===== src/rtl/eth_parser_pkg.sv =====
// Shared types and constants for the Ethernet parser datapath.
package eth_parser_pkg;

  typedef enum logic [1:0] {
    ING_IDLE     = 2'd0,
    ING_IN_FRAME = 2'd1,
    ING_DISCARD  = 2'd2
  } ingress_state_t;

  localparam int ETH_MAX_FRAME_BYTES = 1522;

endpackage


===== src/rtl/axis_skid_buffer.sv =====
// Two-entry register skid buffer; ready and valid come straight from flops.
module axis_skid_buffer #(
  parameter int WIDTH = 8
) (
  input  logic             clk,
  input  logic             rst_n,
  input  logic [WIDTH-1:0] in_data,
  input  logic             in_valid,
  output logic             in_ready,
  output logic [WIDTH-1:0] out_data,
  output logic             out_valid,
  input  logic             out_ready
);

  logic [WIDTH-1:0] head_r;
  logic [WIDTH-1:0] tail_r;
  logic [1:0]       count_r;
  logic [1:0]       count_s;
  logic             ready_r;
  logic             valid_r;
  logic             push_s;
  logic             pop_s;

  assign push_s    = in_valid & ready_r;
  assign pop_s     = valid_r & out_ready;
  assign in_ready  = ready_r;
  assign out_valid = valid_r;
  assign out_data  = head_r;

  // Next occupancy from push/pop.
  always_comb begin
    count_s = count_r;
    case ({push_s, pop_s})
      2'b10:   count_s = count_r + 2'd1;
      2'b01:   count_s = count_r - 2'd1;
      default: count_s = count_r;
    endcase
  end

  // Occupancy and the registered handshake flags.
  always_ff @(posedge clk) begin
    if (!rst_n) begin
      count_r <= 2'd0;
      ready_r <= 1'b0;
      valid_r <= 1'b0;
    end else begin
      count_r <= count_s;
      ready_r <= (count_s != 2'd2);
      valid_r <= (count_s != 2'd0);
    end
  end

  // Head is always the oldest beat; tail only holds the skid entry.
  always_ff @(posedge clk) begin
    if (!rst_n) begin
      head_r <= '0;
      tail_r <= '0;
    end else begin
      case (count_r)
        2'd0: begin
          if (push_s) head_r <= in_data;
        end
        2'd1: begin
          if (push_s && pop_s) head_r <= in_data;
          else if (push_s)     tail_r <= in_data;
        end
        2'd2: begin
          if (pop_s) head_r <= tail_r;
        end
        default: begin
          head_r <= head_r;
        end
      endcase
    end
  end

endmodule


===== src/rtl/axis_ingress.sv =====
// Stream ingress: skid-buffers input beats, tags start-of-frame, truncates
// oversize frames and reports per-frame byte length.
module axis_ingress
  import eth_parser_pkg::*;
#(
  parameter int DATA_WIDTH = 64,
  parameter int MAX_BEATS  = 190,
  parameter int LEN_WIDTH  = 16
) (
  input  logic                    clk,
  input  logic                    rst_n,
  input  logic [DATA_WIDTH-1:0]   s_axis_tdata,
  input  logic [DATA_WIDTH/8-1:0] s_axis_tkeep,
  input  logic                    s_axis_tvalid,
  output logic                    s_axis_tready,
  input  logic                    s_axis_tlast,
  output logic [DATA_WIDTH-1:0]   axis_tdata_out,
  output logic [DATA_WIDTH/8-1:0] axis_tkeep_out,
  output logic                    axis_tvalid_out,
  input  logic                    axis_tready_out,
  output logic                    axis_tlast_out,
  output logic                    axis_sof_out,
  output logic [LEN_WIDTH-1:0]    frame_len_out,
  output logic                    frame_trunc_out,
  output logic                    frame_done_out
);

  localparam int KW = DATA_WIDTH / 8;
  localparam int CW = $clog2(MAX_BEATS + 1);
  localparam int BW = $clog2(KW + 1);
  localparam int PW = DATA_WIDTH + KW + 2;
  localparam logic [CW-1:0] MAX_CNT = CW'(MAX_BEATS);

  generate
    if ((MAX_BEATS * KW) >= (1 << LEN_WIDTH)) begin : g_len_chk
      $error("axis_ingress: LEN_WIDTH too small for MAX_BEATS*DATA_WIDTH/8");
    end
  endgenerate

  function automatic logic [BW-1:0] popcount(input logic [KW-1:0] keep);
    logic [BW-1:0] sum;
    sum = '0;
    for (int i = 0; i < KW; i++) sum = sum + BW'(keep[i]);
    return sum;
  endfunction

  ingress_state_t       state_r;
  ingress_state_t       state_s;
  logic [CW-1:0]        beat_cnt_r;
  logic [CW-1:0]        cnt_s;
  logic [LEN_WIDTH-1:0] len_r;
  logic [LEN_WIDTH-1:0] len_s;
  logic [LEN_WIDTH-1:0] bytes_s;
  logic                 accept_s;
  logic                 push_s;
  logic                 sof_s;
  logic                 last_s;
  logic                 done_s;
  logic                 trunc_s;
  logic                 skid_ready_s;
  logic [PW-1:0]        skid_out_s;
  logic                 frame_done_r;
  logic                 frame_trunc_r;
  logic [LEN_WIDTH-1:0] frame_len_r;

  // DISCARD swallows beats without touching the buffer, so it never stalls.
  assign s_axis_tready = skid_ready_s | (state_r == ING_DISCARD);
  assign accept_s      = s_axis_tvalid & s_axis_tready;
  assign bytes_s       = LEN_WIDTH'(popcount(s_axis_tkeep));

  // Frame state machine, beat counting and length accumulation.
  always_comb begin
    state_s = state_r;
    cnt_s   = beat_cnt_r;
    len_s   = len_r;
    push_s  = 1'b0;
    sof_s   = 1'b0;
    last_s  = s_axis_tlast;
    done_s  = 1'b0;
    trunc_s = 1'b0;
    case (state_r)
      ING_IDLE: begin
        if (accept_s) begin
          push_s = 1'b1;
          sof_s  = 1'b1;
          cnt_s  = CW'(1);
          len_s  = bytes_s;
          if (s_axis_tlast) begin
            done_s = 1'b1;
          end else if (MAX_BEATS == 1) begin
            last_s  = 1'b1;
            trunc_s = 1'b1;
            done_s  = 1'b1;
            state_s = ING_DISCARD;
          end else begin
            state_s = ING_IN_FRAME;
          end
        end else begin
          state_s = ING_IDLE;
        end
      end
      ING_IN_FRAME: begin
        if (accept_s) begin
          push_s = 1'b1;
          cnt_s  = beat_cnt_r + CW'(1);
          len_s  = len_r + bytes_s;
          if (s_axis_tlast) begin
            done_s  = 1'b1;
            state_s = ING_IDLE;
          end else if (cnt_s == MAX_CNT) begin
            last_s  = 1'b1;
            trunc_s = 1'b1;
            done_s  = 1'b1;
            state_s = ING_DISCARD;
          end else begin
            state_s = ING_IN_FRAME;
          end
        end else begin
          state_s = ING_IN_FRAME;
        end
      end
      ING_DISCARD: begin
        if (accept_s && s_axis_tlast) begin
          state_s = ING_IDLE;
        end else begin
          state_s = ING_DISCARD;
        end
      end
      default: begin
        state_s = ING_IDLE;
      end
    endcase
  end

  // State, counters and the frame-report sideband.
  always_ff @(posedge clk) begin
    if (!rst_n) begin
      state_r       <= ING_IDLE;
      beat_cnt_r    <= '0;
      len_r         <= '0;
      frame_done_r  <= 1'b0;
      frame_len_r   <= '0;
      frame_trunc_r <= 1'b0;
    end else begin
      state_r      <= state_s;
      beat_cnt_r   <= cnt_s;
      len_r        <= len_s;
      frame_done_r <= done_s;
      if (done_s) begin
        frame_len_r   <= len_s;
        frame_trunc_r <= trunc_s;
      end
    end
  end

  axis_skid_buffer #(
    .WIDTH(PW)
  ) u_skid (
    .clk      (clk),
    .rst_n    (rst_n),
    .in_data  ({s_axis_tdata, s_axis_tkeep, last_s, sof_s}),
    .in_valid (push_s),
    .in_ready (skid_ready_s),
    .out_data (skid_out_s),
    .out_valid(axis_tvalid_out),
    .out_ready(axis_tready_out)
  );

  assign axis_tdata_out  = skid_out_s[PW-1 -: DATA_WIDTH];
  assign axis_tkeep_out  = skid_out_s[KW+1 : 2];
  assign axis_tlast_out  = skid_out_s[1];
  assign axis_sof_out    = skid_out_s[0];
  assign frame_done_out  = frame_done_r;
  assign frame_len_out   = frame_len_r;
  assign frame_trunc_out = frame_trunc_r;

endmodule


===== config.mk =====
export PLATFORM = ihp-sg13g2
export DESIGN_NAME = axis_ingress
export DESIGN_NICKNAME = d
export VERILOG_FILES = /design/src/rtl/eth_parser_pkg.sv /design/src/rtl/axis_skid_buffer.sv /design/src/rtl/axis_ingress.sv
export SDC_FILE = /design/constraint.sdc
export NUM_CORES = 1
export LEC_CHECK = 0
export BUFFER_PORTS_ARGS = -buffer_cell sg13g2_buf_4
export CORE_AREA = 22 22 175 239
export CTS_BUF_LIST = sg13g2_buf_2 sg13g2_buf_4 sg13g2_buf_8
export DETAILED_ROUTE_END_ITERATION = 8
export DIE_AREA = 0 0 197 261
export GPL_TIMING_DRIVEN = 0
export HOLD_SLACK_MARGIN = 0.1
export PLACE_DENSITY = 0.81
export SYNTH_ARGS = -nofsm -noshare
export SYNTH_HDL_FRONTEND = slang
export SYNTH_SLANG_ARGS = --single-unit
export TNS_END_PERCENT = 1

===== constraint.sdc =====
create_clock -name clk -period 2.87 [get_ports clk]
set_clock_uncertainty 0.15 [all_clocks]
set_input_delay 0.7175 -clock clk [delete_from_list [all_inputs] [get_ports clk]]
set_output_delay 0.7175 -clock clk [all_outputs]
set_load 0.03 [all_outputs]

# Word-level counts from Yosys, hierarchy flattened

Cells that the tools add are included.

Register bits after elaboration: 196
Input bits: 77
Output and inout bits: 94
Logic and storage cells: 84

Add/subtract/negate cells: 11
Eq/ne operators: 14
Mux-type cells: 32
Bitwise logic cells: 5
Reduce and logical (&&, ||, !) cells: 11

Operator list:

| kind                  | count |
|---|---|
| $mux W74              | 3 |
| $pmux W74 S3          | 1 |
| $mux W16              | 2 |
| $pmux W16 S2          | 1 |
| $add A16 B4 Y16       | 1 |
| $add A4 B1 Y4         | 4 |
| $mux W8               | 2 |
| $pmux W8 S2           | 1 |
| $mux W1               | 13 |
| $mux W2               | 6 |
| $add A8 B1 Y8 const B | 1 |
| $eq A8 B8 Y1 const B  | 1 |
| $eq A2 B1 Y1 const B  | 3 |
| $eq A2 B2 Y1 const B  | 3 |
| $ne A2 B1 Y1 const B  | 3 |
| $ne A2 B2 Y1 const B  | 3 |
| $pmux W2 S3           | 1 |
| $reduce_and A3 Y1     | 2 |
| $add A3 B1 Y4         | 1 |
| $logic_not A2 Y1      | 2 |
| $pmux W2 S2           | 1 |
| $reduce_and A4 Y1     | 1 |
| $reduce_bool A2 Y1    | 2 |
| $add A2 B1 Y3         | 1 |
| 11 further kinds      | 14 |

# Depth between registers and ports, before layout

Gate-level depths: netlist of the first run.

Depth in word-level cells: 10
Mapped depth: 14

# Cells and area by module

From an unflattened synthesis of the first run, not the netlist that was laid out.

Cell total of the unflattened synthesis: 1058
Area total of the unflattened synthesis: 19197.8 um^2

By module, submodules not included:

| module           | instances | cells each | area an instance (um^2) | sequential area each (um^2) |
|---|---|---|---|---|
| axis_skid_buffer | 1         | 700        | 14074.3                 | 7446.3 |
| axis_ingress     | 1         | 358        | 5123.5                  | 2155.5 |

# Least setup slack after synthesis of the first run

No wires, ideal clock.

Path kind: input port to flip-flop
Start point: in s_axis_tkeep[1]
End point: reg frame_len_r[9] (netlist: frame_len_out[9])
Library setup time: 124 ps
Arrival: 2278 ps
Setup slack: 318 ps
Stages: 12
Cells stage by stage: buf_8 > xnor2_1 > xnor2_1 > xnor2_1 > mux2_1 > and4_1 > nor4_2 > a21oi_2 > buf_4 > nand3_1 > mux2_1 > a21oi_1

Longest elaborated chain between the ends: 10

Ends and longest elaborated chain:

| what                        | RTL line            | RTL |
|---|---|---|
| start, declared             | axis_ingress.sv:13  | `input logic [DATA_WIDTH/8-1:0] s_axis_tkeep,` |
| $add A1 B1 Y2               | axis_ingress.sv:43  | `for (int i = 0; i < KW; i++) sum = sum + BW'(keep[i]);` |
| $add A2 B1 Y3               | axis_ingress.sv:43  |  |
| $add A3 B1 Y4               | axis_ingress.sv:43  |  |
| $add A4 B1 Y4 (4 in series) | axis_ingress.sv:43  |  |
| $add A16 B4 Y16             | axis_ingress.sv:106 | `len_s = len_r + bytes_s;` |
| $mux W16                    | axis_ingress.sv:103 | `if (accept_s) begin` |
| $pmux W16 S2                | axis_ingress.sv:81  | `case (state_r)` |
| end signal, assigned        | axis_ingress.sv:150 | `frame_len_r <= len_s;` |
| end, declared               | axis_ingress.sv:64  | `logic [LEN_WIDTH-1:0] frame_len_r;` |

No other way between the ends.
A chain may end at the register's enable or synchronous reset.

# Final worst setup path of the first run

Start point: in s_axis_tkeep[0]
End point: reg frame_len_r[9] (netlist: frame_len_out[9])

Same word-level chain as after synthesis.

==> results.py, run 1 <==
metrics = {
    "sta": {
        "fin_tns_setup_ns": 0,
        "rsz0062_at_grt": "false",
        "max_clock_freq_ghz": 0.374,
        "tightest_slew_ns": 0.314,
        "hold_violations": 0,
        "post-route-period-util": 0.931,
        "drv_fanout": 1,
        "timing.final.max_slew_violations": 0,
        "fin_crit_ns": 2.67,
        "normalized_max_slew_margin": 0.875,
        "timing.hold.ws_ns": 0.151,
        "setup_violations": 0,
    },
    "worst_setup_path": {
        "setup.worst_path.start_class": "input port",
        "crit_path_cell_trace": "buf_1 > xnor2_1 > buf_2 > buf_1 > mux2_1 > a22oi_1 > a221oi_1 > nor4_2 > a21oi_2 > buf_4 > buf_1 > nand3_1 > mux2_1 > a21oi_1",
        "timing.critical_path.slowest_cell_delay_ns": 0.27,
        "timing.rr.start": "u_skid.count_r[0]$_SDFF_PN0_",
        "crit_cells": 14,
        "path_depth_of_the_worst_reg2reg_path": 15,
        "crit_fanout": 8,
        "critical_path.reg2reg.endpoint": "u_skid.out_data[19]$_SDFFE_PN0P_",
        "critical_path_buffers_and_inverters": 5,
        "cp-end-kind": "flip-flop",
        "critical_path_s_slowest_cell": "nor4_2",
        "r2r_setup_slack_ns": 0.55,
        "setup.worst_path.class": "in2reg",
        "cpLargestDelayFamily": "buffers and inverters",
        "critical_path.most_common_cell": "buf_1",
        "worst-endpoint-arrival_ns": 2.70,
        "critical_path_required_ns": 2.89,
    },
    "power_and_ir_drop": {
        "total_leakage_power_nw": 695,
        "max-vdd-ir-drop_v": 0.00355,
        "pwr_density_nw_per_um2": 318,
    },
    "floorplanning": {
        "rows": 57,
        "floorplan.initialDensity": 0.556,
        "taps": 0,
        "coreArea_um2": 32900,
        "die_h_um": 261,
        "boundaryPins": 171,
        "die_area_um2": 51400,
        "die_width_um": 197,
    },
    "global_routing": {
        "grt_pass1_vias": 9309,
        "grt_usage": 0.109,
        "grt_start_max_net_pins": 17,
        "global_route_wire_length_before_repair_um": 64700,
        "globalRoute.totalOverflow": 0,
        "grt_antenna_before_repair": 0,
    },
    "worst_hold_path": {
        "min_path_type": "reg2reg",
        "holdCritStartpoint": "frame_len_out[4]$_SDFFE_PN0P_",
        "min_delay_worst_endpoint": "frame_len_out[4]$_SDFFE_PN0P_",
        "whs_path_depth": 2,
    },
    "cts": {
        "numCtsBuffers": 49,
        "post_cts_hold_buffer_count": 0,
        "cts_resized": 0,
        "worst_skew_pair.late_latency_ns": 0.31,
        "cts.root.buffer_cell": "buf_8",
        "cts.sinks": 196,
        "cts_setup_buffers": 0,
        "cts.path.max_buffers": 3,
        "ctsHtreeMaxLevel": 5,
        "clk_pin_slew_worst_paths_ns": 0.03,
        "tritoncts": "built",
    },
    "synthesis": {
        "synth_warnings": 1,
        "synthTopCellsByArea": "dfrbpq_1 (52%), a21oi_1 (12%), nand2_1 (10%)",
        "synth.top_cell.area_share": 0.525,
        "ys_seq_elements": 196,
        "synth_sequential_area_ratio": 0.525,
        "syn-mean-instance-area_um2": 15.1,
        "synth_cell_area_um2": 18300,
        "synth_cell_type_count": 32,
        "synthCells": 1211,
        "post-synth-top-count-cell": "nand2_1",
        "ys.flop_type": "dfrbpq_1",
        "most_frequent_cells_after_synthesis": "nand2_1 (258), a21oi_1 (249), dfrbpq_1 (196)",
        "netlist.top_cell.by_area": "dfrbpq_1",
    },
    "drt": {
        "firstDrtPassIters": 5,
        "detailedRoute.firstIterationViolations": 602,
        "drc_errors": 0,
        "drt.antenna.violating_nets": 0,
        "dr_total_vias": 9688,
        "wirelength_um": 42500,
        "vias_per_cell": 5.69,
        "wl_cell_um": 24.9,
    },
    "layout": {
        "finish.cell_count_without_fillers": 1704,
        "insertedDiodeCount": 0,
        "drive_gt1_frac": 0.130,
        "layout.nets": 1779,
        "n_fill_cell": 1589,
        "flow.area_growth_from_synthesis_pct": 30.3,
        "fin_util": 0.725,
    },
    "flow_run": {
        "max-cap-violations": 0,
    },
    "placed_design": {
        "post-dp-hpwl_um": 34300,
        "port_buffers": 162,
        "placed_cells": 1649,
        "place_congestion": 0.554,
    },
    "run_status": {
        "violations": "max-fanout violations",
        "status": "finished, violations left",
    },
}
-- registers in the layout, summed over array words and instances, names as in the netlist --
register / flops
frame_trunc_out: 1
len_r: 16
beat_cnt_r: 8
u_skid.count_r: 2
frame_len_out: 16
u_skid.tail_r: 74
frame_done_out: 1
u_skid.in_ready: 1
u_skid.out_data: 74
u_skid.out_valid: 1
state_r: 2
-- routing by layer --
| layer | GRT usage | vias to the layer above | routed length [µm] |
|---|---|---|---|
| Metal1 | - | 4960 | - |
| Metal2 | 0.309 | 4398 | 24000 |
| Metal3 | 0.144 | 328 | 15900 |
| Metal4 | 0.00396 | 2 | 2580 |
| Metal5 | 0 | - | 6 |
-- report_power, final --
group	switching (mW)	total, mW	internal, mW
combinational	0.899	1.44	0.541
sequential	0.0843	4.12	4.03
clock	0.767	2.02	1.25
total	1.75	7.58	5.83
-- worst max path at each step --
| stage | startpoint | endpoint | slack, ns |
|---|---|---|---|
| finish | s_axis_tkeep[0] | frame_len_out[9]$_SDFFE_PN0P_ | 0.20 |
| global route | s_axis_tkeep[0] | frame_len_out[5]$_SDFFE_PN0P_ | 0.09 |
| CTS | s_axis_tkeep[0] | frame_len_out[11]$_SDFFE_PN0P_ | 0.12 |
| detailed placement | s_axis_tkeep[0] | frame_len_out[5]$_SDFFE_PN0P_ | -0.19 |
| global placement | s_axis_tkeep[0] | frame_len_out[5]$_SDFFE_PN0P_ | 0.01 |
| floorplan | s_axis_tkeep[1] | frame_len_out[9]$_SDFFE_PN0P_ | 0.32 |
-- worst register-to-register path, stage delays in order, from the launching register on --
cell and delay (ns):
dfrbpq_1 0.17, buf_1 0.15, inv_1 0.09, nand2_1 0.05, buf_1 0.11, buf_1 0.25, o21ai_1 0.10, a22oi_1 0.08
buf_1 0.12, buf_1 0.12, buf_1 0.20, buf_1 0.16, buf_1 0.21, a21oi_1 0.09, a21oi_1 0.10, nor2_1 0.05
-- layout by cell type (no fill, tap or decap), types with 14 or more instances in the layout --
| cell | n |
|---|---|
| a21oi_1 | 249 |
| a22oi_1 | 14 |
| and2_1 | 16 |
| buf_1 | 183 |
| buf_4 | 163 |
| buf_8 | 51 |
| dfrbpq_1 | 196 |
| inv_1 | 23 |
| mux2_1 | 16 |
| nand2_1 | 258 |
| nand2b_1 | 77 |
| nand3_1 | 16 |
| nor2_1 | 132 |
| nor3_1 | 19 |
| o21ai_1 | 25 |
| tiehi | 196 |
-- through the flow --
step,setup WS [ns],cell area [µm²],power (mW)
after floorplan,0.318,19700,4.95
after global placement,0.0106,22100,5.44
after detailed placement,-0.187,22700,5.57
after CTS,0.116,23800,7.58
after global routing,0.0856,23900,7.85
final,0.198,23900,7.58
-- layout make-up --
type | instances | area [µm²] | area share
tie cells | 196 | 1420 | 0.0596
clock buffers | 49 | 1160 | 0.0485
clock inverters | 4 | 21.8 | 0.000913
repair buffers | 245 | 2960 | 0.124
plain buffers | 107 | 822 | 0.0345
multi-input cells | 888 | 7770 | 0.326
flip-flops and latches | 196 | 9600 | 0.403
inverters | 19 | 103 | 0.00434
-- logic make-up after synthesis --
logic type | Yosys count | synth area share
XOR/XNOR | 12 | 0.00952
AND/OR/NAND/NOR | 552 | 0.240
flip-flops | 196 | 0.525
AO/OA/AOI/OAI | 308 | 0.159
buffers and inverters | 126 | 0.0506
multiplexers | 16 | 0.0159
other | 1 | 0.000397
No activity file was read; power rests on OpenSTA's default activity.
==> run 2, diff against run 1 <==
Clock period 2.87 ns to 2.5 ns, I/O delays scaled along.
==> run 2 against run 1 <==
  * The flow still finishes with violations (max-fanout violations)
  * Core utilization is 0.088 points higher
  * Count of clock-buffer cells in the layout stayed put
  * Sequential power is 15% higher
  * Cell area is 0.12% higher
  * Sequential share of layout area hardly changed
  * Register-to-register slack worse by 0.37 ns
  * Clock power is 15% higher
  * Highest routed layer unchanged
==> results.py, run 2 (synthesized netlist as in run 1, its figures left out) <==
metrics = {
    "global_routing": {
        "gr_layer_usage_metal4": 0.00396,
        "globalRoute.totalOverflow": 0,
        "grt_antenna_before_repair": 0,
        "grt_usage": 0.109,
        "global_route.usage.metal2": 0.309,
        "grt_pass1_vias": 9318,
        "grt-busiest-layer": "Metal2",
        "global_route_wire_length_before_repair_um": 64800,
        "grt_start_max_net_pins": 17,
        "global_route.usage.metal3": 0.144,
    },
    "layout": {
        "final_cell_mix": "nand2_1 (257), a21oi_1 (249), dfrbpq_1 (196), tiehi (196), buf_1 (181)",
        "regArea_um2": 9600,
        "fin_util": 0.726,
        "area_of_the_multi_input_gates_um2": 7770,
        "n_fill_cell": 1586,
        "layout_commonest_cell": "nand2_1",
        "layout.nets": 1781,
        "flow.area_growth_from_synthesis_pct": 30.5,
        "finish.cell_count_without_fillers": 1706,
        "drive_gt1_frac": 0.134,
        "insertedDiodeCount": 0,
    },
    "sta": {
        "post-route-period-util": 0.983,
        "timing.final.max_slew_violations": 0,
        "setup_violations": 0,
        "max_clock_freq_ghz": 0.407,
        "rsz0062_at_grt": "true",
        "drv_fanout": 1,
        "hold_violations": 0,
        "normalized_max_slew_margin": 0.877,
        "tightest_slew_ns": 0.309,
        "fin_crit_ns": 2.46,
    },
    "floorplanning": {
        "rows": 57,
        "taps": 0,
        "floorplan.initialDensity": 0.556,
        "die_area_um2": 51400,
        "die_h_um": 261,
        "coreArea_um2": 32900,
        "die_width_um": 197,
        "boundaryPins": 171,
    },
    "worst_hold_path": {
        "min_path_type": "reg2reg",
    },
    "worst_setup_path": {
        "cp-end-kind": "flip-flop",
        "crit_fanout": 8,
        "setup.worst_path.class": "in2reg",
        "critical_path_required_ns": 2.53,
        "r2r_setup_slack_ns": 0.18,
        "setup.worst_path.start_class": "input port",
        "worst-endpoint-arrival_ns": 2.48,
    },
    "drt": {
        "firstDrtPassIters": 4,
        "drc_errors": 0,
        "dr_total_vias": 9644,
        "vias_per_cell": 5.65,
        "wirelength_um": 42600,
        "detailedRoute.firstIterationViolations": 596,
        "drt.antenna.violating_nets": 0,
        "wl_cell_um": 24.9,
    },
    "power_and_ir_drop": {
        "total_power_mw": 8.71,
        "max-vdd-ir-drop_v": 0.00407,
        "total_leakage_power_nw": 693,
        "pwr_density_nw_per_um2": 365,
    },
    "placed_design": {
        "placed_cells": 1649,
        "post-dp-hpwl_um": 34300,
        "port_buffers": 162,
        "place_congestion": 0.554,
    },
    "cts": {
        "clk_pin_slew_worst_paths_ns": 0.03,
        "cts.path.max_buffers": 3,
        "numCtsBuffers": 49,
        "ctsHtreeMaxLevel": 5,
        "cts.root.buffer_cell": "buf_8",
        "cts.sinks": 196,
        "worst_skew_pair.late_latency_ns": 0.31,
        "tritoncts": "built",
    },
    "flow_run": {
        "max-cap-violations": 0,
    },
    "run_status": {
        "violations": "max-fanout violations",
        "status": "finished, violations left",
    },
}
[run 2: cell types whose count changed in the layout (fill, tap and decap cells not counted), sizes merged]
cell	before	now
buf	401	403
[run 2: repair_timing]
item	in CTS	in global routing
resized for setup	2	4
pin swaps	3	3
endpoints found under the setup margin	16	16
setup buffers	3	2
hold endpoints to repair	0	0
hold buffers	0	0
[run 2: worst paths after layout]
check	from	endpoint	cells after the start
hold / removal	u_skid.tail_r[26]$_SDFFE_PN0P_	u_skid.tail_r[26]$_SDFFE_PN0P_	2
setup / recovery	s_axis_tkeep[1]	frame_len_out[2]$_SDFFE_PN0P_	16
setup reg to reg	u_skid.count_r[0]$_SDFF_PN0_	u_skid.out_data[55]$_SDFFE_PN0P_	14
hold reg to reg	u_skid.tail_r[26]$_SDFFE_PN0P_	u_skid.tail_r[26]$_SDFFE_PN0P_	2
[run 2: critical path, stage by stage]
cell,delay (ns)
buf_8,0.07
xnor2_1,0.09
xnor2_1,0.12
buf_2,0.11
buf_1,0.07
mux2_1,0.17
a22oi_1,0.16
a221oi_1,0.14
nor4_2,0.24
buf_1,0.13
buf_2,0.10
buf_2,0.12
o21ai_1,0.07
a22oi_1,0.09
o21ai_1,0.08
o21ai_1,0.09
[run 2: metrics by stage]
| stage | setup TNS, ns | cell area, µm² | setup WS [ns] | hold slack [ns] |
|---|---|---|---|---|
| global placement | -5.24 | 22100 | -0.267 | 0.136 |
| CTS | 0 | 23900 | 0.0296 | 0.152 |
| finish | 0 | 23900 | 0.0433 | 0.152 |
| global route | -0.0872 | 23900 | -0.0380 | 0.168 |
| floorplan | 0 | 19700 | 0.0404 | 0.133 |
| detailed placement | -9.53 | 22700 | -0.465 | 0.142 |
[run 2: area by class of cell]
class                      instances  share of cell area
multi-input combinational        888               0.326
clock buffer                      49              0.0484
clock inverter                     4            0.000912
inverter                          19             0.00433
tie                              196              0.0596
buffer                           106              0.0342
timing repair buffer             248               0.125
sequential                       196               0.402
[run 2: metal layers]
| metal | share of wire | up-vias | routed length (µm) |
|---|---|---|---|
| Metal1 | - | 4964 | - |
| Metal2 | 0.57 | 4365 | 24400 |
| Metal3 | 0.37 | 313 | 15800 |
| Metal4 | 0.055 | 2 | 2320 |
| Metal5 | 0.000047 | - | 2 |
[run 2: report_power, final]
part	switching, mW	internal (mW)
clock	0.881	1.44
combinational	1.04	0.625
sequential	0.0969	4.63
==> run 3, diff against run 2 <==
Settings changed: GPL_TIMING_DRIVEN 0 to 1, PLACE_DENSITY 0.81 to 0.88.
==> run 3 against run 2 <==
  * The flow still finishes with violations (max-fanout violations)
  * Die area unchanged
  * Fmax increased by 4.4%
  * Hold slack got worse by 0.00054 ns
  * Combinational power decreased by 7%
  * Register-to-register slack improved by 0.45 ns
  * Sequential power about the same
  * Non-clock buffer count decreased by 23
  * Wire length decreased by 11%
  * Setup slack improved by 0.10 ns
  * Critical path type unchanged
  * Largest power group unchanged
==> results.py, run 3 (synthesized netlist as in run 1, its figures left out) <==
metrics = {
    "floorplanning": {
        "taps": 0,
        "boundaryPins": 171,
        "die_h_um": 261,
        "rows": 57,
        "die_area_um2": 51400,
        "coreArea_um2": 32900,
        "die_width_um": 197,
        "floorplan.initialDensity": 0.556,
    },
    "worst_setup_path": {
        "setup.worst_path.start_class": "input port",
        "cp-end-kind": "flip-flop",
        "timing.rr.start": "state_r[0]$_SDFFE_PN0P_",
        "crit_fanout": 4,
        "worst-endpoint-arrival_ns": 2.38,
        "path_depth_of_the_worst_reg2reg_path": 9,
        "critical_path_required_ns": 2.53,
        "critPathLaunch": "s_axis_tkeep[1]",
        "setup.worst_path.class": "in2reg",
        "r2r_setup_slack_ns": 0.63,
        "crit_end": "frame_len_out[5]$_SDFFE_PN0P_",
        "critical_path.reg2reg.endpoint": "frame_len_out[15]$_SDFFE_PN0P_",
    },
    "sta": {
        "post-route-period-util": 0.941,
        "setup_slack_ns": 0.147,
        "normalized_max_slew_margin": 0.841,
        "hold_violations": 0,
        "fin_crit_ns": 2.35,
        "tightest_slew_ns": 0.399,
        "fin_tns_setup_ns": 0,
        "timing.final.max_slew_violations": 0,
        "timing.hold.ws_ns": 0.152,
        "setup_violations": 0,
        "rsz0062_at_grt": "false",
        "max_clock_freq_ghz": 0.425,
        "drv_fanout": 1,
    },
    "flow_run": {
        "max-cap-violations": 0,
    },
    "drt": {
        "metal4_length_um": 1470,
        "dr_total_vias": 9459,
        "detailedRoute.firstIterationViolations": 573,
        "metal2Wirelength_um": 21500,
        "drt.antenna.violating_nets": 0,
        "vias_per_cell": 5.62,
        "wirelength_um": 37900,
        "drc_errors": 0,
        "wl_cell_um": 22.5,
        "metal3WireLength_um": 15000,
        "firstDrtPassIters": 5,
    },
    "power_and_ir_drop": {
        "pwr_density_nw_per_um2": 362,
        "total_leakage_power_nw": 725,
        "max-vdd-ir-drop_v": 0.0140,
    },
    "worst_hold_path": {
        "min_path_type": "reg2reg",
    },
    "global_routing": {
        "grt_antenna_before_repair": 0,
        "globalRoute.totalOverflow": 0,
        "grt_usage": 0.0985,
        "grt_pass1_vias": 9175,
        "global_route_wire_length_before_repair_um": 60300,
        "grt_start_max_net_pins": 17,
    },
    "cts": {
        "cts.path.max_buffers": 3,
        "worst_skew_pair.late_latency_ns": 0.31,
        "numCtsBuffers": 49,
        "ctsHtreeMaxLevel": 5,
        "cts.root.buffer_cell": "buf_8",
        "cts.sinks": 196,
        "tritoncts": "built",
        "clk_pin_slew_worst_paths_ns": 0.03,
    },
    "layout": {
        "flow.area_growth_from_synthesis_pct": 29.6,
        "finish.cell_count_without_fillers": 1683,
        "layout_commonest_cell": "nand2_1",
        "drive_gt1_frac": 0.136,
        "insertedDiodeCount": 0,
        "layout.nets": 1758,
        "final_cell_mix": "nand2_1 (258), a21oi_1 (249), dfrbpq_1 (196), tiehi (196), buf_4 (171)",
        "fin_util": 0.721,
        "n_fill_cell": 1501,
    },
    "placed_design": {
        "placed_cells": 1629,
        "port_buffers": 170,
        "place_congestion": 0.560,
        "post-place-ws_ns": -0.204,
        "post-dp-hpwl_um": 30600,
    },
    "run_status": {
        "violations": "max-fanout violations",
        "status": "finished, violations left",
    },
}
[run 3: worst min-delay path by stage]
| stage | from | cells after the start | end |
|---|---|---|---|
| CTS | frame_len_out[4]$_SDFFE_PN0P_ | 2 | frame_len_out[4]$_SDFFE_PN0P_ |
| floorplan | u_skid.tail_r[23]$_SDFFE_PN0P_ | 2 | u_skid.tail_r[23]$_SDFFE_PN0P_ |
| global placement | frame_len_out[3]$_SDFFE_PN0P_ | 2 | frame_len_out[3]$_SDFFE_PN0P_ |
| finish | frame_len_out[2]$_SDFFE_PN0P_ | 2 | frame_len_out[2]$_SDFFE_PN0P_ |
| detailed placement | frame_len_out[4]$_SDFFE_PN0P_ | 2 | frame_len_out[4]$_SDFFE_PN0P_ |
| global route | u_skid.tail_r[43]$_SDFFE_PN0P_ | 2 | u_skid.tail_r[43]$_SDFFE_PN0P_ |
[run 3: report_power, final]
group	total, mW	switching, mW	internal (mW)
sequential	4.74	0.114	4.63
clock	2.31	0.870	1.44
combinational	1.54	0.934	0.607
total	8.59	1.92	6.68
[run 3: area by class of cell]
class                           count  area, µm²  area share
Sequential cell                   196       9600       0.405
Multi-Input combinational cell    888       7770       0.327
Timing Repair Buffer              331       3650       0.154
Tie cell                          196       1420      0.0600
Clock buffer                       49       1160      0.0487
Clock inverter                      4       21.8    0.000918
Inverter                           19        103     0.00436
[run 3: per-layer routing]
metal	global-route usage	vias to the layer above	share of wire
Metal5	0	-	0
Metal4	0.000258	0	0.039
Metal3	0.136	289	0.39
Metal2	0.273	4243	0.57
Metal1	-	4927	-
[run 3: timing repair]
| action | in CTS | in global routing |
|---|---|---|
| setup endpoints to repair | 0 | 4 |
| hold buffers | 0 | 0 |
| setup buffers | 0 | 1 |
| gates resized for setup | 0 | 0 |
[run 3: worst max-delay path: stages]
cell      delay (ns)
buf_4           0.07
xnor2_1         0.09
xnor2_1         0.11
buf_2           0.12
xnor2_1         0.15
mux2_1          0.22
buf_1           0.09
nor2_1          0.10
nor4_2          0.06
buf_2           0.10
a21oi_2         0.12
buf_1           0.14
nand2_1         0.07
a221oi_1        0.21
a21oi_1         0.10
[run 3: per-stage QoR]
stage | instance area, µm² | total power, mW
5_1_grt | 23700 | 8.91
2_1_floorplan | 19700 | 5.68
6_report | 23700 | 8.59
4_1_cts | 23700 | 8.61
3_5_place_dp | 22500 | 6.30
3_3_place_gp | 22500 | 6.25
